==> config.mk <==
export PLATFORM = asap7
export DESIGN_NAME = parity_sreg_edit
export DESIGN_NICKNAME = d
export VERILOG_FILES = /design/src/rtl/parity_sreg_edit.sv
export SDC_FILE = /design/constraint.sdc
export NUM_CORES = 1
export LEC_CHECK = 0
export BUFFER_PORTS_ARGS = -buffer_cell BUFx2_ASAP7_75t_R
export CAP_MARGIN = 40
export CORE_MARGIN = 0.5
export CORE_UTILIZATION = 30
export CORNER = TC
export CTS_CLUSTER_SIZE = 8
export DETAILED_ROUTE_END_ITERATION = 16
export PLACE_DENSITY_LB_ADDON = 0.2
export SLEW_MARGIN = 10
export SYNTH_ARGS = -nofsm -noshare
export SYNTH_HDL_FRONTEND = slang
export SYNTH_SLANG_ARGS = --single-unit
==> constraint.sdc <==
# times in ps, capacitances in fF
create_clock -name CLOCK -period 300 [get_ports CLOCK]
set_input_delay 15 -clock CLOCK [delete_from_list [all_inputs] [get_ports CLOCK]]
set_output_delay 15 -clock CLOCK [all_outputs]
set_load 10 [all_outputs]
==> src/rtl/parity_sreg_edit.sv <==
// S (address) register with central/editing decodes, odd-parity generate/check
// pipeline with sticky alarm and saturating error count, and the CYR/SR/CYL/EDOP edit unit.
module parity_sreg_edit #(
  parameter int DATA_W      = 15,
  parameter int ADDR_W      = 12,
  parameter int CENTRAL_TOP = 7,
  parameter int EDIT_BASE   = 16,
  parameter int EDOP_SH     = 7,
  parameter int CNT_W       = 4
) (
  input  logic              CLOCK,
  input  logic              rst,
  input  logic [DATA_W-1:0] WL,
  input  logic              WSG,
  input  logic              WG,
  input  logic [DATA_W:0]   GWORD,
  input  logic              GEN,
  input  logic              CHK,
  input  logic              PALE_CLR,
  output logic [ADDR_W-1:0] S,
  output logic              GEQZRO_,
  output logic              CENTRAL,
  output logic              CYR_,
  output logic              SR_,
  output logic              CYL_,
  output logic              EDOP_,
  output logic              PGEN,
  output logic              PVALID,
  output logic              PALE,
  output logic [CNT_W-1:0]  PERR_CNT,
  output logic [DATA_W-1:0] EDIT_Q,
  output logic              EDIT_VALID
);

  localparam int NUM_EDIT = 4;

  logic [ADDR_W-1:0] r_s;
  logic              r_pgen;
  logic              r_pvalid;
  logic              r_pale;
  logic [CNT_W-1:0]  r_cnt;
  logic [DATA_W-1:0] r_edit_q;
  logic              r_edit_valid;

  logic [NUM_EDIT-1:0] w_edit_sel;
  logic                w_central;
  logic                w_err;
  logic                w_edit_hit;
  logic [DATA_W-1:0]   w_edit_word;

  // One select per editing address, decoded from the registered S.
  genvar gi;
  generate
    for (gi = 0; gi < NUM_EDIT; gi++) begin : g_edit_dec
      assign w_edit_sel[gi] = (r_s == ADDR_W'(EDIT_BASE + gi));
    end
  endgenerate

  assign w_central  = (r_s <= ADDR_W'(CENTRAL_TOP));
  assign w_edit_hit = |w_edit_sel;
  // Even total parity on a non-central word is the only error condition.
  assign w_err      = CHK && !w_central && !(^GWORD);

  always_comb begin
    w_edit_word = r_edit_q;
    if (w_edit_sel[0])
      w_edit_word = {WL[0], WL[DATA_W-1:1]};
    else if (w_edit_sel[1])
      w_edit_word = {WL[DATA_W-1], WL[DATA_W-1:1]};
    else if (w_edit_sel[2])
      w_edit_word = {WL[DATA_W-2:0], WL[DATA_W-1]};
    else if (w_edit_sel[3])
      w_edit_word = WL >> EDOP_SH;
  end

  always_ff @(posedge CLOCK or negedge rst) begin
    if (!rst) begin
      r_s          <= '0;
      r_pgen       <= 1'b0;
      r_pvalid     <= 1'b0;
      r_pale       <= 1'b0;
      r_cnt        <= '0;
      r_edit_q     <= '0;
      r_edit_valid <= 1'b0;
    end else begin
      if (WSG)
        r_s <= WL[ADDR_W-1:0];

      r_pvalid <= GEN;
      if (GEN)
        r_pgen <= ~^WL;

      // The error term is tested first so it wins over a simultaneous clear.
      if (w_err)
        r_pale <= 1'b1;
      else if (PALE_CLR)
        r_pale <= 1'b0;

      if (w_err && (r_cnt != {CNT_W{1'b1}}))
        r_cnt <= r_cnt + 1'b1;

      r_edit_valid <= WG && w_edit_hit;
      if (WG && w_edit_hit)
        r_edit_q <= w_edit_word;
    end
  end

  assign S          = r_s;
  assign GEQZRO_    = |r_s;
  assign CENTRAL    = w_central;
  assign CYR_       = ~w_edit_sel[0];
  assign SR_        = ~w_edit_sel[1];
  assign CYL_       = ~w_edit_sel[2];
  assign EDOP_      = ~w_edit_sel[3];
  assign PGEN       = r_pgen;
  assign PVALID     = r_pvalid;
  assign PALE       = r_pale;
  assign PERR_CNT   = r_cnt;
  assign EDIT_Q     = r_edit_q;
  assign EDIT_VALID = r_edit_valid;

endmodule

# Word-level counts from Yosys, hierarchy flattened
# Index checks and enable logic that the tools add are counted.
dict set report op_classes {
  mux 6
  n_bitwise 4
  shift 0
  n_eq_ne 5
  n_div 0
  n_reduce_logical 13
  addsub 1
  n_lt_le_gt_ge 1
  multipliers 0
}
# operator n
set ops {}
lappend ops {{$mux W15} 4}
lappend ops {{$eq A12 B5 Y1 const B} 4}
lappend ops {{$reduce_xor A16 Y1} 1}
lappend ops {{$reduce_xnor A15 Y1} 1}
lappend ops {{$le A12 B3 Y1 const B} 1}
lappend ops {{$reduce_or A12 Y1} 1}
lappend ops {{$add A4 B1 Y4 const B} 1}
lappend ops {{$logic_and A1 B1 Y1} 4}
lappend ops {{$ne A4 B4 Y1 const B} 1}
lappend ops {{$not A1 Y1} 4}
lappend ops {{$reduce_bool A4 Y1} 1}
lappend ops {{$reduce_or A4 Y1} 1}
lappend ops {{$logic_not A1 Y1} 2}
lappend ops {{$mux W1} 2}
lappend ops {{$reduce_and A2 Y1} 1}
lappend ops {{$reduce_bool A2 Y1} 1}
dict set report totals {
  regBits 35
  wordCells 37
  rom_bits 0
  ram_bits 0
  output_inout_bits 41
  inputBits 38
  latchBits 0
  n_memories 0
}

# Depth between registers and ports, before layout
# Gate-level depths: netlist of run 1.
dict set report logic_depth {
  ltp_word 5
  mapped_depth 7
  ltp_nobuf 6
}

# Worst setup path before layout of run 1
# No wires, ideal clock.
dict set report synth_timing {
  path_type {reg-to-reg}
  from {register r_s[4] (netlist: S[4])}
  to {register r_edit_q[12] (netlist: EDIT_Q[12])}
  arrival_time_ps 285.4
  path_slack_ps -5.4
  stages_incl_launch_ff 7
  t_required_ps 280.0
  path_cell_list {DFFASRHQNx1 > BUFx2 > INVx1 > AND4x1 > BUFx3 > AO221x1 > OA21x2}
}
dict set report synth_between {
  elab_chain_len 4
  elab_cells_between_ends 11
}
# element line
set synth_lines {}
lappend synth_lines {{start: declaration} 37} ;# logic [ADDR_W-1:0] r_s;
lappend synth_lines {{start signal: assignment} 87} ;# r_s <= WL[ADDR_W-1:0];
lappend synth_lines {{$eq A12 B5 Y1} 55} ;# assign w_edit_sel[gi] = (r_s == ADDR_W'(EDIT_BASE + gi));
lappend synth_lines {{$mux W15 / $reduce_or A4 Y1 (equally long branches)} {70, 60}}
lappend synth_lines {{$mux W15 / $logic_and A1 B1 Y1 (equally long branches)} {68, 103}}
lappend synth_lines {{$mux W15 / $reduce_and A2 Y1 (equally long branches)} n/a}
lappend synth_lines {{end signal: assignment} 104} ;# r_edit_q <= w_edit_word;
lappend synth_lines {{end: declaration} 42} ;# logic [DATA_W-1:0] r_edit_q;
# Several ways; a longest one is shown, not always the timed one.
# A chain may end at the register's enable or synchronous reset.

# Worst setup path after layout of run 1
dict set report layout_timing {
  from {register r_s[7] (netlist: S[7])}
  to {output CYL_}
}
dict set report layout_between {
  elab_chain_len 2
}
# element line
set layout_lines {}
lappend layout_lines {{$eq A12 B5 Y1} 55}
lappend layout_lines {{$not A1 Y1} 113} ;# assign CYL_ = ~w_edit_sel[2];
lappend layout_lines {{end: declaration} 25} ;# output logic CYL_,
# Every way passes these cells.

==> flow_summary.toml, run 1 <==
[clock_network]
cts_buffers = 5
cts_tree = "done"
cts_root_buf = "BUFx2_ASAP7_75t_R"
cts_sinks = 35
clock_latency_ps = 51
cts.reportedPaths.clkPinSlew_ps = 31
postCtsSetupBuffers = 0
cts.htree.levels = 2
clock_path_buffers = 2

[floorplan]
die_y_um = 11.42
fp-row-count = 38
core_um2 = 106.4
die-width_um = 11.42
floorplan.initialDensity_pct = 30.62
floorplan.die_area_um2 = 130.4
io_pins = 79

[timing]
post-route-worst-setup-slack_ps = 11.03
finalSetupViolCount = 0
worst_margin_pin_slew_ps = 161.4
relSlewSlack_pct = 49.57
post-route-min-period_ps = 289.0
rsz0062_at_grt = "no"
timing_max_transition_violations_final = 0
fmaxAchievable_mhz = 3461
final_clock_skew_ps = 4.673
timing.final.hold_violations = 0
period_share_pct = 96.32
setup_total_negative_slack_ps = 0

[pwr]
power_per_cell_area_nw_per_um2 = 10340
leakagePower_nw = 35.13
fin_total_pwr_uw = 463.5
vdd_ir_drop_max_v = 0.002450

[critical_path]
worst_r2r_path_depth = 6
path_depth = 5
timing.critical_path.cells = "AND4x2 -> NAND2x2 -> BUFx6f -> OR5x1 -> BUFx6f"
cp_slowest_stage_delay_ps = 65
crit_path_frequent_cell = "BUFx6f_ASAP7_75t_R"
timing.critical_path.max_delay_family = "simple AND/OR/NAND/NOR gates"
setup.worst_path.start_class = "flop"
cp_max_fo = 7
critPathLaunch = "S[7]$_DFFE_PN0P_"
crit_buf_inv = 2
critical_path.endpoint_type = "output port"
cp.arrival_ps = 274
critical_path.endpoint = "CYL_"
timing_worst_setup_path_type = "flop to output port"
crit-reg2reg-launch = "S[7]$_DFFE_PN0P_"
reg2reg_setup_slack_ps = 15
crit-reg2reg-capture = "EDIT_Q[8]$_DFFE_PN0P_"
critPathSlowestCell = "DFFASRHQNx1_ASAP7_75t_R"
crit_required_ps = 285

[placement]
routabilityCongestion = 0.5511
port_buffers = 78
post-dp-hpwl_um = 567.4
placed_area_um2 = 42.31
dp_slack_ps = 21.59

[worst_hold_path]
min-delay-path-class = "input port to asynchronous set/reset pin"

[synthesis]
async_reset_ff_share_pct = 100.0
synth.top_cells.by_area = "DFFASRHQNx1_ASAP7_75t_R 41%, XNOR2x2_ASAP7_75t_R 13%, AND2x2_ASAP7_75t_R 7.3%"
syn_inst = 236
syn-cell-area_um2 = 32.57
ys_dominant_reg_cell = "DFFASRHQNx1_ASAP7_75t_R"
sequential_area_share_after_synthesis_pct = 40.73
synth_top_area_share_pct = 40.73
synth.largest_area_cell = "DFFASRHQNx1_ASAP7_75t_R"
yosys_warnings = 1
synth-seq-cells = 35
postSynthAreaPerCell_um2 = 0.1380
netlist-cell-type-count = 26

[detailed_routing]
detailroute.via_count = 2581
dr_wl_m4_um = 61
drt-wirelength-per-cell_um = 1.562
drt_pre_antenna_iters = 4
drt.antenna.violating_nets = 0
post_drt_via_cell_ratio = 5.685
drt-initial-drc-count = 39
route.m3.wl_um = 338
routed_wirelength_um = 709
drc_errors = 0
detail_route.wirelength.m2_um = 288

[layout]
layout-area-overhead-vs-synth_pct = 37.60
final_cell_area_um2 = 44.82
num-nets-final = 416
number_of_diodes_added_for_antenna_fixing = 0
mostFrequentLayoutCell = "BUFx2_ASAP7_75t_R"
fraction_of_final_layout_cells_sized_beyond_drive_strength_1_pct = 54.23
final_cell_mix = "98 x BUFx2_ASAP7_75t_R, 35 x DFFASRHQNx1_ASAP7_75t_R, 35 x TIEHIx1_ASAP7_75t_R"

[status]
run_status = "finished, final reports clean"

[global_routing]
grt_max_degree = 36
grt_util_all_layers_pct = 6.961
gr-total-overflow = 0
first_global_vias = 2549
wire_length_of_the_first_global_routing_pass_mm = 1.187

[job]
timing.max_cap.violations = 0
[cell families (layout without fill, tap and decap cells)]
group,count (synthesis),count (layout),share of synthesized area (%)
compound gates,50,50,15.94
xor+xnor,30,30,14.77
buf+inv,44,152,6.893
flops,35,35,40.73
other cells,1,35,0.1343
simple gates,76,76,21.53
[final cells by class]
class,count,area [um2]
Fill cell,574,61.56
Multi-Input combinational cell,156,17.07
Inverter,35,1.545
Clock buffer,7,0.7436
Timing Repair Buffer,110,8.442
Sequential cell,35,13.27
Tap cell,76,2.216
Tie cell,35,1.531
[power breakdown]
group	switching (mW)	total, mW	internal [mW]	leakage [nW]
combinational	0.141	0.236	0.0954	28.5
sequential	0.0129	0.142	0.129	5.79
clock	0.0435	0.0855	0.0420	0.887
total	0.197	0.463	0.267	35.1
[per-stage QoR]
step	cells	util, %	hold slack [ps]
floorplan	270	-	-6.163
global placement	427	39.78	23.35
detailed placement	427	39.78	23.67
CTS	454	41.93	3.045
global route	454	42.13	2.010
finish	454	42.13	4.245
[worst min-delay path by stage]
stage / to / slack (ps) / depth (start not counted)
CTS: S[0]$_DFFE_PN0P_ / 3 / 3
floorplan: EDIT_Q[0]$_DFFE_PN0P_ / -6 / 0
detailed placement: PVALID$_DFF_PN0_ / 24 / 1
finish: S[6]$_DFFE_PN0P_ / 4 / 2
global route: S[1]$_DFFE_PN0P_ / 2 / 3
global placement: PVALID$_DFF_PN0_ / 23 / 1
[flip-flops by register name, indices dropped and copies added (netlist names)]
register    count
EDIT_Q         15
PVALID          1
S              12
PGEN            1
PALE            1
PERR_CNT        4
EDIT_VALID      1
[worst reg2reg max path, stage by stage, from the launching register on]
cell and delay, ps:
DFFASRHQNx1_ASAP7_75t_R 65, AND4x2_ASAP7_75t_R 45, AND2x2_ASAP7_75t_R 27, AND3x1_ASAP7_75t_R 33, AND3x1_ASAP7_75t_R 42, AO221x1_ASAP7_75t_R 35, OA21x2_ASAP7_75t_R 22
[synth_stat cells, types with 6 or more instances]
master,count
OA21x2_ASAP7_75t_R,19
AO21x2_ASAP7_75t_R,7
OR3x1_ASAP7_75t_R,10
AND2x2_ASAP7_75t_R,27
NOR2x1_ASAP7_75t_R,14
DFFASRHQNx1_ASAP7_75t_R,35
XNOR2x2_ASAP7_75t_R,26
BUFx2_ASAP7_75t_R,7
AO21x1_ASAP7_75t_R,15
AO221x1_ASAP7_75t_R,6
INVx1_ASAP7_75t_R,35
NAND2x1_ASAP7_75t_R,8
[repair_timing]
item / 4_1_cts / 5_1_grt
pin swaps: 0 / 3
gates resized for setup: 3 / 9
endpoints found under the setup margin: 5 / 5
hold buffers: 20 / 0
hold endpoints to repair: 51 / 0
[routing by layer]
| layer | share of wire [%] | up-vias | global-route usage (%) |
|---|---|---|---|
| M1 | - | 1017 | - |
| M3 | 48 | 171 | 13.89 |
| M5 | 2.8 | 0 | 1.711 |
| M7 | 0 | - | 0 |
| M6 | 0 | 0 | 0 |
| M2 | 41 | 1356 | 15.83 |
| M4 | 8.6 | 37 | 2.589 |
Power figures use the tool's default switching activity.
==> run 2, diff against run 1 <==
==> constraint.sdc (replaced) <==
# times in ps, capacitances in fF
create_clock -name CLOCK -period 250 [get_ports CLOCK]
set_input_delay 12.5 -clock CLOCK [delete_from_list [all_inputs] [get_ports CLOCK]]
set_output_delay 12.5 -clock CLOCK [all_outputs]
set_load 10 [all_outputs]
==> flow_summary.toml, run 2 (synthesized netlist as in run 1, its figures left out) <==
[status]
run_status = "finished with violations"
failed_checks = "setup timing"

[layout]
final_cell_mix = "105 x BUFx2_ASAP7_75t_R, 35 x DFFASRHQNx1_ASAP7_75t_R, 35 x TIEHIx1_ASAP7_75t_R"
postLayoutCoreUtil_pct = 45.93
num-nets-final = 446
seqCellArea_um2 = 13.27
fraction_of_final_layout_cells_sized_beyond_drive_strength_1_pct = 60.05
layout-area-overhead-vs-synth_pct = 50.00
multiInputGateArea_um2 = 18.18
number_of_diodes_added_for_antenna_fixing = 0
filler_cell_count = 588
largest_reg_flops = 15
mostFrequentLayoutCell = "BUFx2_ASAP7_75t_R"

[critical_path]
critical_path.endpoint_type = "output port"
crit-reg2reg-launch = "S[7]$_DFFE_PN0P_"
timing_worst_setup_path_type = "flop to output port"
reg2reg_setup_slack_ps = -33
critPathLaunch = "S[7]$_DFFE_PN0P_"
crit_required_ps = 238
cp_max_fo = 6
cp.arrival_ps = 271
setup.worst_path.start_class = "flop"

[timing]
relSlewSlack_pct = 49.32
fmaxAchievable_mhz = 3522
rsz0062_at_grt = "yes"
finalSetupViolCount = 26
post-route-min-period_ps = 284.0
worst_margin_pin_slew_ps = 162.2
final_clock_skew_ps = 4.449
setup_total_negative_slack_ps = -645.7
post-route-worst-setup-slack_ps = -33.97
period_share_pct = 113.6
timing_max_transition_violations_final = 0
timing.final.hold_violations = 0

[placement]
port_buffers = 78
post-dp-hpwl_um = 583
routabilityCongestion = 0.5420

[floorplan]
core_um2 = 106.4
die_y_um = 11.42
floorplan.initialDensity_pct = 30.62
fp-row-count = 38
io_pins = 79
die-width_um = 11.42
floorplan.die_area_um2 = 130.4

[clock_network]
clock_latency_ps = 52
cts_sinks = 35
cts_root_buf = "BUFx2_ASAP7_75t_R"
cts_tree = "done"
clock_path_buffers = 2
cts.htree.levels = 2
cts.reportedPaths.clkPinSlew_ps = 36
cts_buffers = 5

[global_routing]
wire_length_of_the_first_global_routing_pass_mm = 1.237
gr-total-overflow = 0
grt_util_all_layers_pct = 7.379
grt_max_degree = 36
first_global_vias = 2689

[job]
timing.max_cap.violations = 0

[worst_hold_path]
min-delay-path-class = "input port to asynchronous set/reset pin"

[pwr]
leakagePower_nw = 41.10
fin_total_pwr_uw = 578.7
power_per_cell_area_nw_per_um2 = 11840
vdd_ir_drop_max_v = 0.004021

[detailed_routing]
drt-initial-drc-count = 40
detailroute.via_count = 2718
routed_wirelength_um = 772
drt_pre_antenna_iters = 3
drc_errors = 0
drt.antenna.violating_nets = 0
post_drt_via_cell_ratio = 5.616
drt-wirelength-per-cell_um = 1.595
==> run 2: cell count changes in the layout (fill, tap and decap cells not counted), moves of 3 or more <==
cell	change
BUFx3_ASAP7_75t_R	+14
BUFx6f_ASAP7_75t_R	+8
BUFx2_ASAP7_75t_R	+7
AND3x1_ASAP7_75t_R	-3
AND3x4_ASAP7_75t_R	+3
==> run 2: stage by stage <==
step	hold slack [ps]	instances	setup slack, ps	instance area [um2]
detailed placement	21.19	437	-27.95	43.58
finish	1.187	484	-33.97	48.86
global placement	20.97	437	-26.51	43.58
floorplan	-8.663	270	-21.87	34.47
CTS	0.6073	472	-37.36	47.20
global route	-0.1444	484	-43.42	48.86
==> run 2: final cells by class <==
class	count	area share (%)
tap	76	4.536
clock buffer	7	1.522
inverter	35	3.223
timing repair buffer	139	23.22
tie	35	3.133
sequential	35	27.16
multi-input combinational	157	37.21
==> run 2: power by group <==
group,total (mW),internal [mW],switching [mW]
clock,0.105,0.0504,0.0545
sequential,0.170,0.155,0.0150
combinational,0.304,0.126,0.177
==> run 2: final timing paths <==
path                       cells past startpoint                     end
max reg2reg                                    7  EDIT_Q[13]$_DFFE_PN0P_
min                                            2   EDIT_Q[9]$_DFFE_PN0P_
max in group asynchronous                      2   EDIT_Q[2]$_DFFE_PN0P_
min in group CLOCK                             3        S[9]$_DFFE_PN0P_
max                                            5                   EDOP_
min reg2reg                                    1        PALE$_DFFE_PN0P_
==> run 2: worst max-delay path, cell delays in order (launching register included) <==
cell and delay [ps]:
DFFASRHQNx1_ASAP7_75t_R 66, AND4x2_ASAP7_75t_R 44, NAND2x2_ASAP7_75t_R 12, BUFx6f_ASAP7_75t_R 19, OR5x1_ASAP7_75t_R 51, BUFx6f_ASAP7_75t_R 27
==> run 2: repair_timing <==
action,4_1_cts,5_1_grt
hold endpoints to repair,50,5
endpoints found under the setup margin,22,26
gates resized for setup,25,5
pin swaps,2,22
setup buffers,4,7
hold buffers,23,5
gates cloned,1,0
==> run 2: per-layer routing <==
metal | GRT usage [%] | vias to the layer above | routed length, um
M6 | 0 | 0 | 0
M3 | 14.90 | 141 | 386
M1 | - | 1080 | -
M4 | 2.197 | 52 | 51
M5 | 2.271 | 0 | 30
M7 | 0 | - | 0
M2 | 16.66 | 1445 | 304
==> run 3, diff against run 2 <==
--- a/config.mk
+++ b/config.mk
@@ -12,7 +12,6 @@
 export CORNER = TC
 export CTS_CLUSTER_SIZE = 8
 export DETAILED_ROUTE_END_ITERATION = 16
-export PLACE_DENSITY_LB_ADDON = 0.2
 export SLEW_MARGIN = 10
 export SYNTH_ARGS = -nofsm -noshare
 export SYNTH_HDL_FRONTEND = slang
==> flow_summary.toml, run 3 (synthesized netlist as in run 1, its figures left out) <==
[status]
run_status = "finished with violations"
failed_checks = "hold timing, setup timing"

[layout]
filler_cell_count = 591
num-nets-final = 449
instances_no_fill = 488
final_cell_mix = "112 x BUFx2_ASAP7_75t_R, 35 x DFFASRHQNx1_ASAP7_75t_R, 35 x TIEHIx1_ASAP7_75t_R"
fraction_of_final_layout_cells_sized_beyond_drive_strength_1_pct = 60.44
number_of_diodes_added_for_antenna_fixing = 0
mostFrequentLayoutCell = "BUFx2_ASAP7_75t_R"
largest_reg_flops = 15
layout-area-overhead-vs-synth_pct = 49.46

[clock_network]
cts_buffers = 5
clock_path_buffers = 2
cts_tree = "done"
cts_root_buf = "BUFx2_ASAP7_75t_R"
clock_latency_ps = 54
cts.htree.levels = 2
cts_sinks = 35
cts.reportedPaths.clkPinSlew_ps = 37

[detailed_routing]
detail_route.wirelength.m2_um = 291
drc_errors = 0
route.m3.wl_um = 374
top_layer_used = "M5"
drt_pre_antenna_iters = 3
dr_wl_m4_um = 54
drt-initial-drc-count = 63
detailroute.via_count = 2755
post_drt_via_cell_ratio = 5.645
routed_wirelength_um = 759
drt-wirelength-per-cell_um = 1.555
drt.antenna.violating_nets = 0

[floorplan]
fp-row-count = 38
core_um2 = 106.4
floorplan.die_area_um2 = 130.4
floorplan.initialDensity_pct = 30.62
io_pins = 79
die-width_um = 11.42
die_y_um = 11.42

[global_routing]
grt_max_degree = 25
grt_util_all_layers_pct = 7.330
wire_length_of_the_first_global_routing_pass_mm = 1.251
first_global_vias = 2641
gr-total-overflow = 0

[timing]
timing.hold.ws_ps = -0.5095
finalSetupViolCount = 24
rsz0062_at_grt = "yes"
final_clock_skew_ps = 5.795
relSlewSlack_pct = 65.16
timing_max_transition_violations_final = 0
post-route-worst-setup-slack_ps = -31.89
period_share_pct = 112.8
fmaxAchievable_mhz = 3547
post-route-min-period_ps = 281.9
setup_total_negative_slack_ps = -605.3
worst_margin_pin_slew_ps = 111.5
timing.final.hold_violations = 1

[pwr]
vdd_ir_drop_max_v = 0.004639
leakagePower_nw = 40.22
fin_total_pwr_uw = 578.9
power_per_cell_area_nw_per_um2 = 11890

[critical_path]
cp.arrival_ps = 332
crit_required_ps = 301
setup.worst_path.start_class = "flop"
critPathLaunch = "S[10]$_DFFE_PN0P_"
timing_worst_setup_path_type = "flop to flop"
crit-reg2reg-launch = "S[10]$_DFFE_PN0P_"
critical_path.endpoint_type = "flop"
cp_max_fo = 8

[placement]
routabilityCongestion = 0.5229
port_buffers = 78
place.detailed.instances = 438
post-dp-hpwl_um = 581.5

[worst_hold_path]
min-delay-path-class = "input port to asynchronous set/reset pin"

[job]
timing.max_cap.violations = 0
## run 3: routing by layer
layer,vias up,global-route usage (%)
M3,156,14.76
M4,63,2.137
M2,1449,16.36
M7,-,0
M1,1087,-
M5,0,2.551
M6,0,0
## run 3: repair_timing
| item | in CTS | in global routing |
|---|---|---|
| hold buffers | 35 | 1 |
| hold endpoints to repair | 53 | 1 |
| gates resized for setup | 27 | 2 |
| setup buffers | 4 | 1 |
| endpoints found under the setup margin | 23 | 26 |
| pin swaps | 13 | 4 |
| cloned | 1 | 0 |
## run 3: per-stage QoR
step,cell area (um2),setup WS (ps),utilization [%]
after global routing,48.68,-39.17,45.76
after floorplan,34.47,-21.87,-
after detailed placement,43.61,-27.67,41.00
after CTS,48.45,-31.18,45.55
after global placement,43.61,-25.95,41.00
final,48.68,-31.89,45.76
## run 3: final timing paths
check                           slack (ps)                      to  cells past startpoint
worst max-delay path                   -32   EDIT_Q[6]$_DFFE_PN0P_                      6
worst min-delay path                  -0.5        PGEN$_DFFE_PN0P_                      3
worst max register to register         -32   EDIT_Q[6]$_DFFE_PN0P_                      6
worst min register to register          54        PALE$_DFFE_PN0P_                      1
max in group asynchronous              171   EDIT_Q[4]$_DFFE_PN0P_                      4
min in group CLOCK                       2  EDIT_Q[13]$_DFFE_PN0P_                      3
## run 3: area by class of cell
class	count	area, um2	share of cell area, %
multi-input cells	157	18.02	37.02
flip-flops and latches	35	13.27	27.25
repair buffers	142	11.33	23.27
well taps	76	2.216	4.552
inverters	35	1.575	3.235
tie cells	35	1.531	3.145
clock buffers	6	0.5686	1.168
clock inverters	2	0.1750	0.3594
## run 3: worst max-delay path, stage by stage (launching register included)
cell,delay (ps)
DFFASRHQNx1_ASAP7_75t_R,66
AND4x2_ASAP7_75t_R,46
NAND2x2_ASAP7_75t_R,12
OR5x2_ASAP7_75t_R,69
AND2x2_ASAP7_75t_R,29
OR3x1_ASAP7_75t_R,28
AO21x2_ASAP7_75t_R,25
## run 3: power by group
part	internal, mW	switching [mW]	total (mW)	leakage, nW
logic	0.129	0.177	0.306	33.6
registers	0.155	0.0161	0.171	5.79
clock network	0.0413	0.0613	0.103	0.853
total	0.324	0.254	0.579	40.2
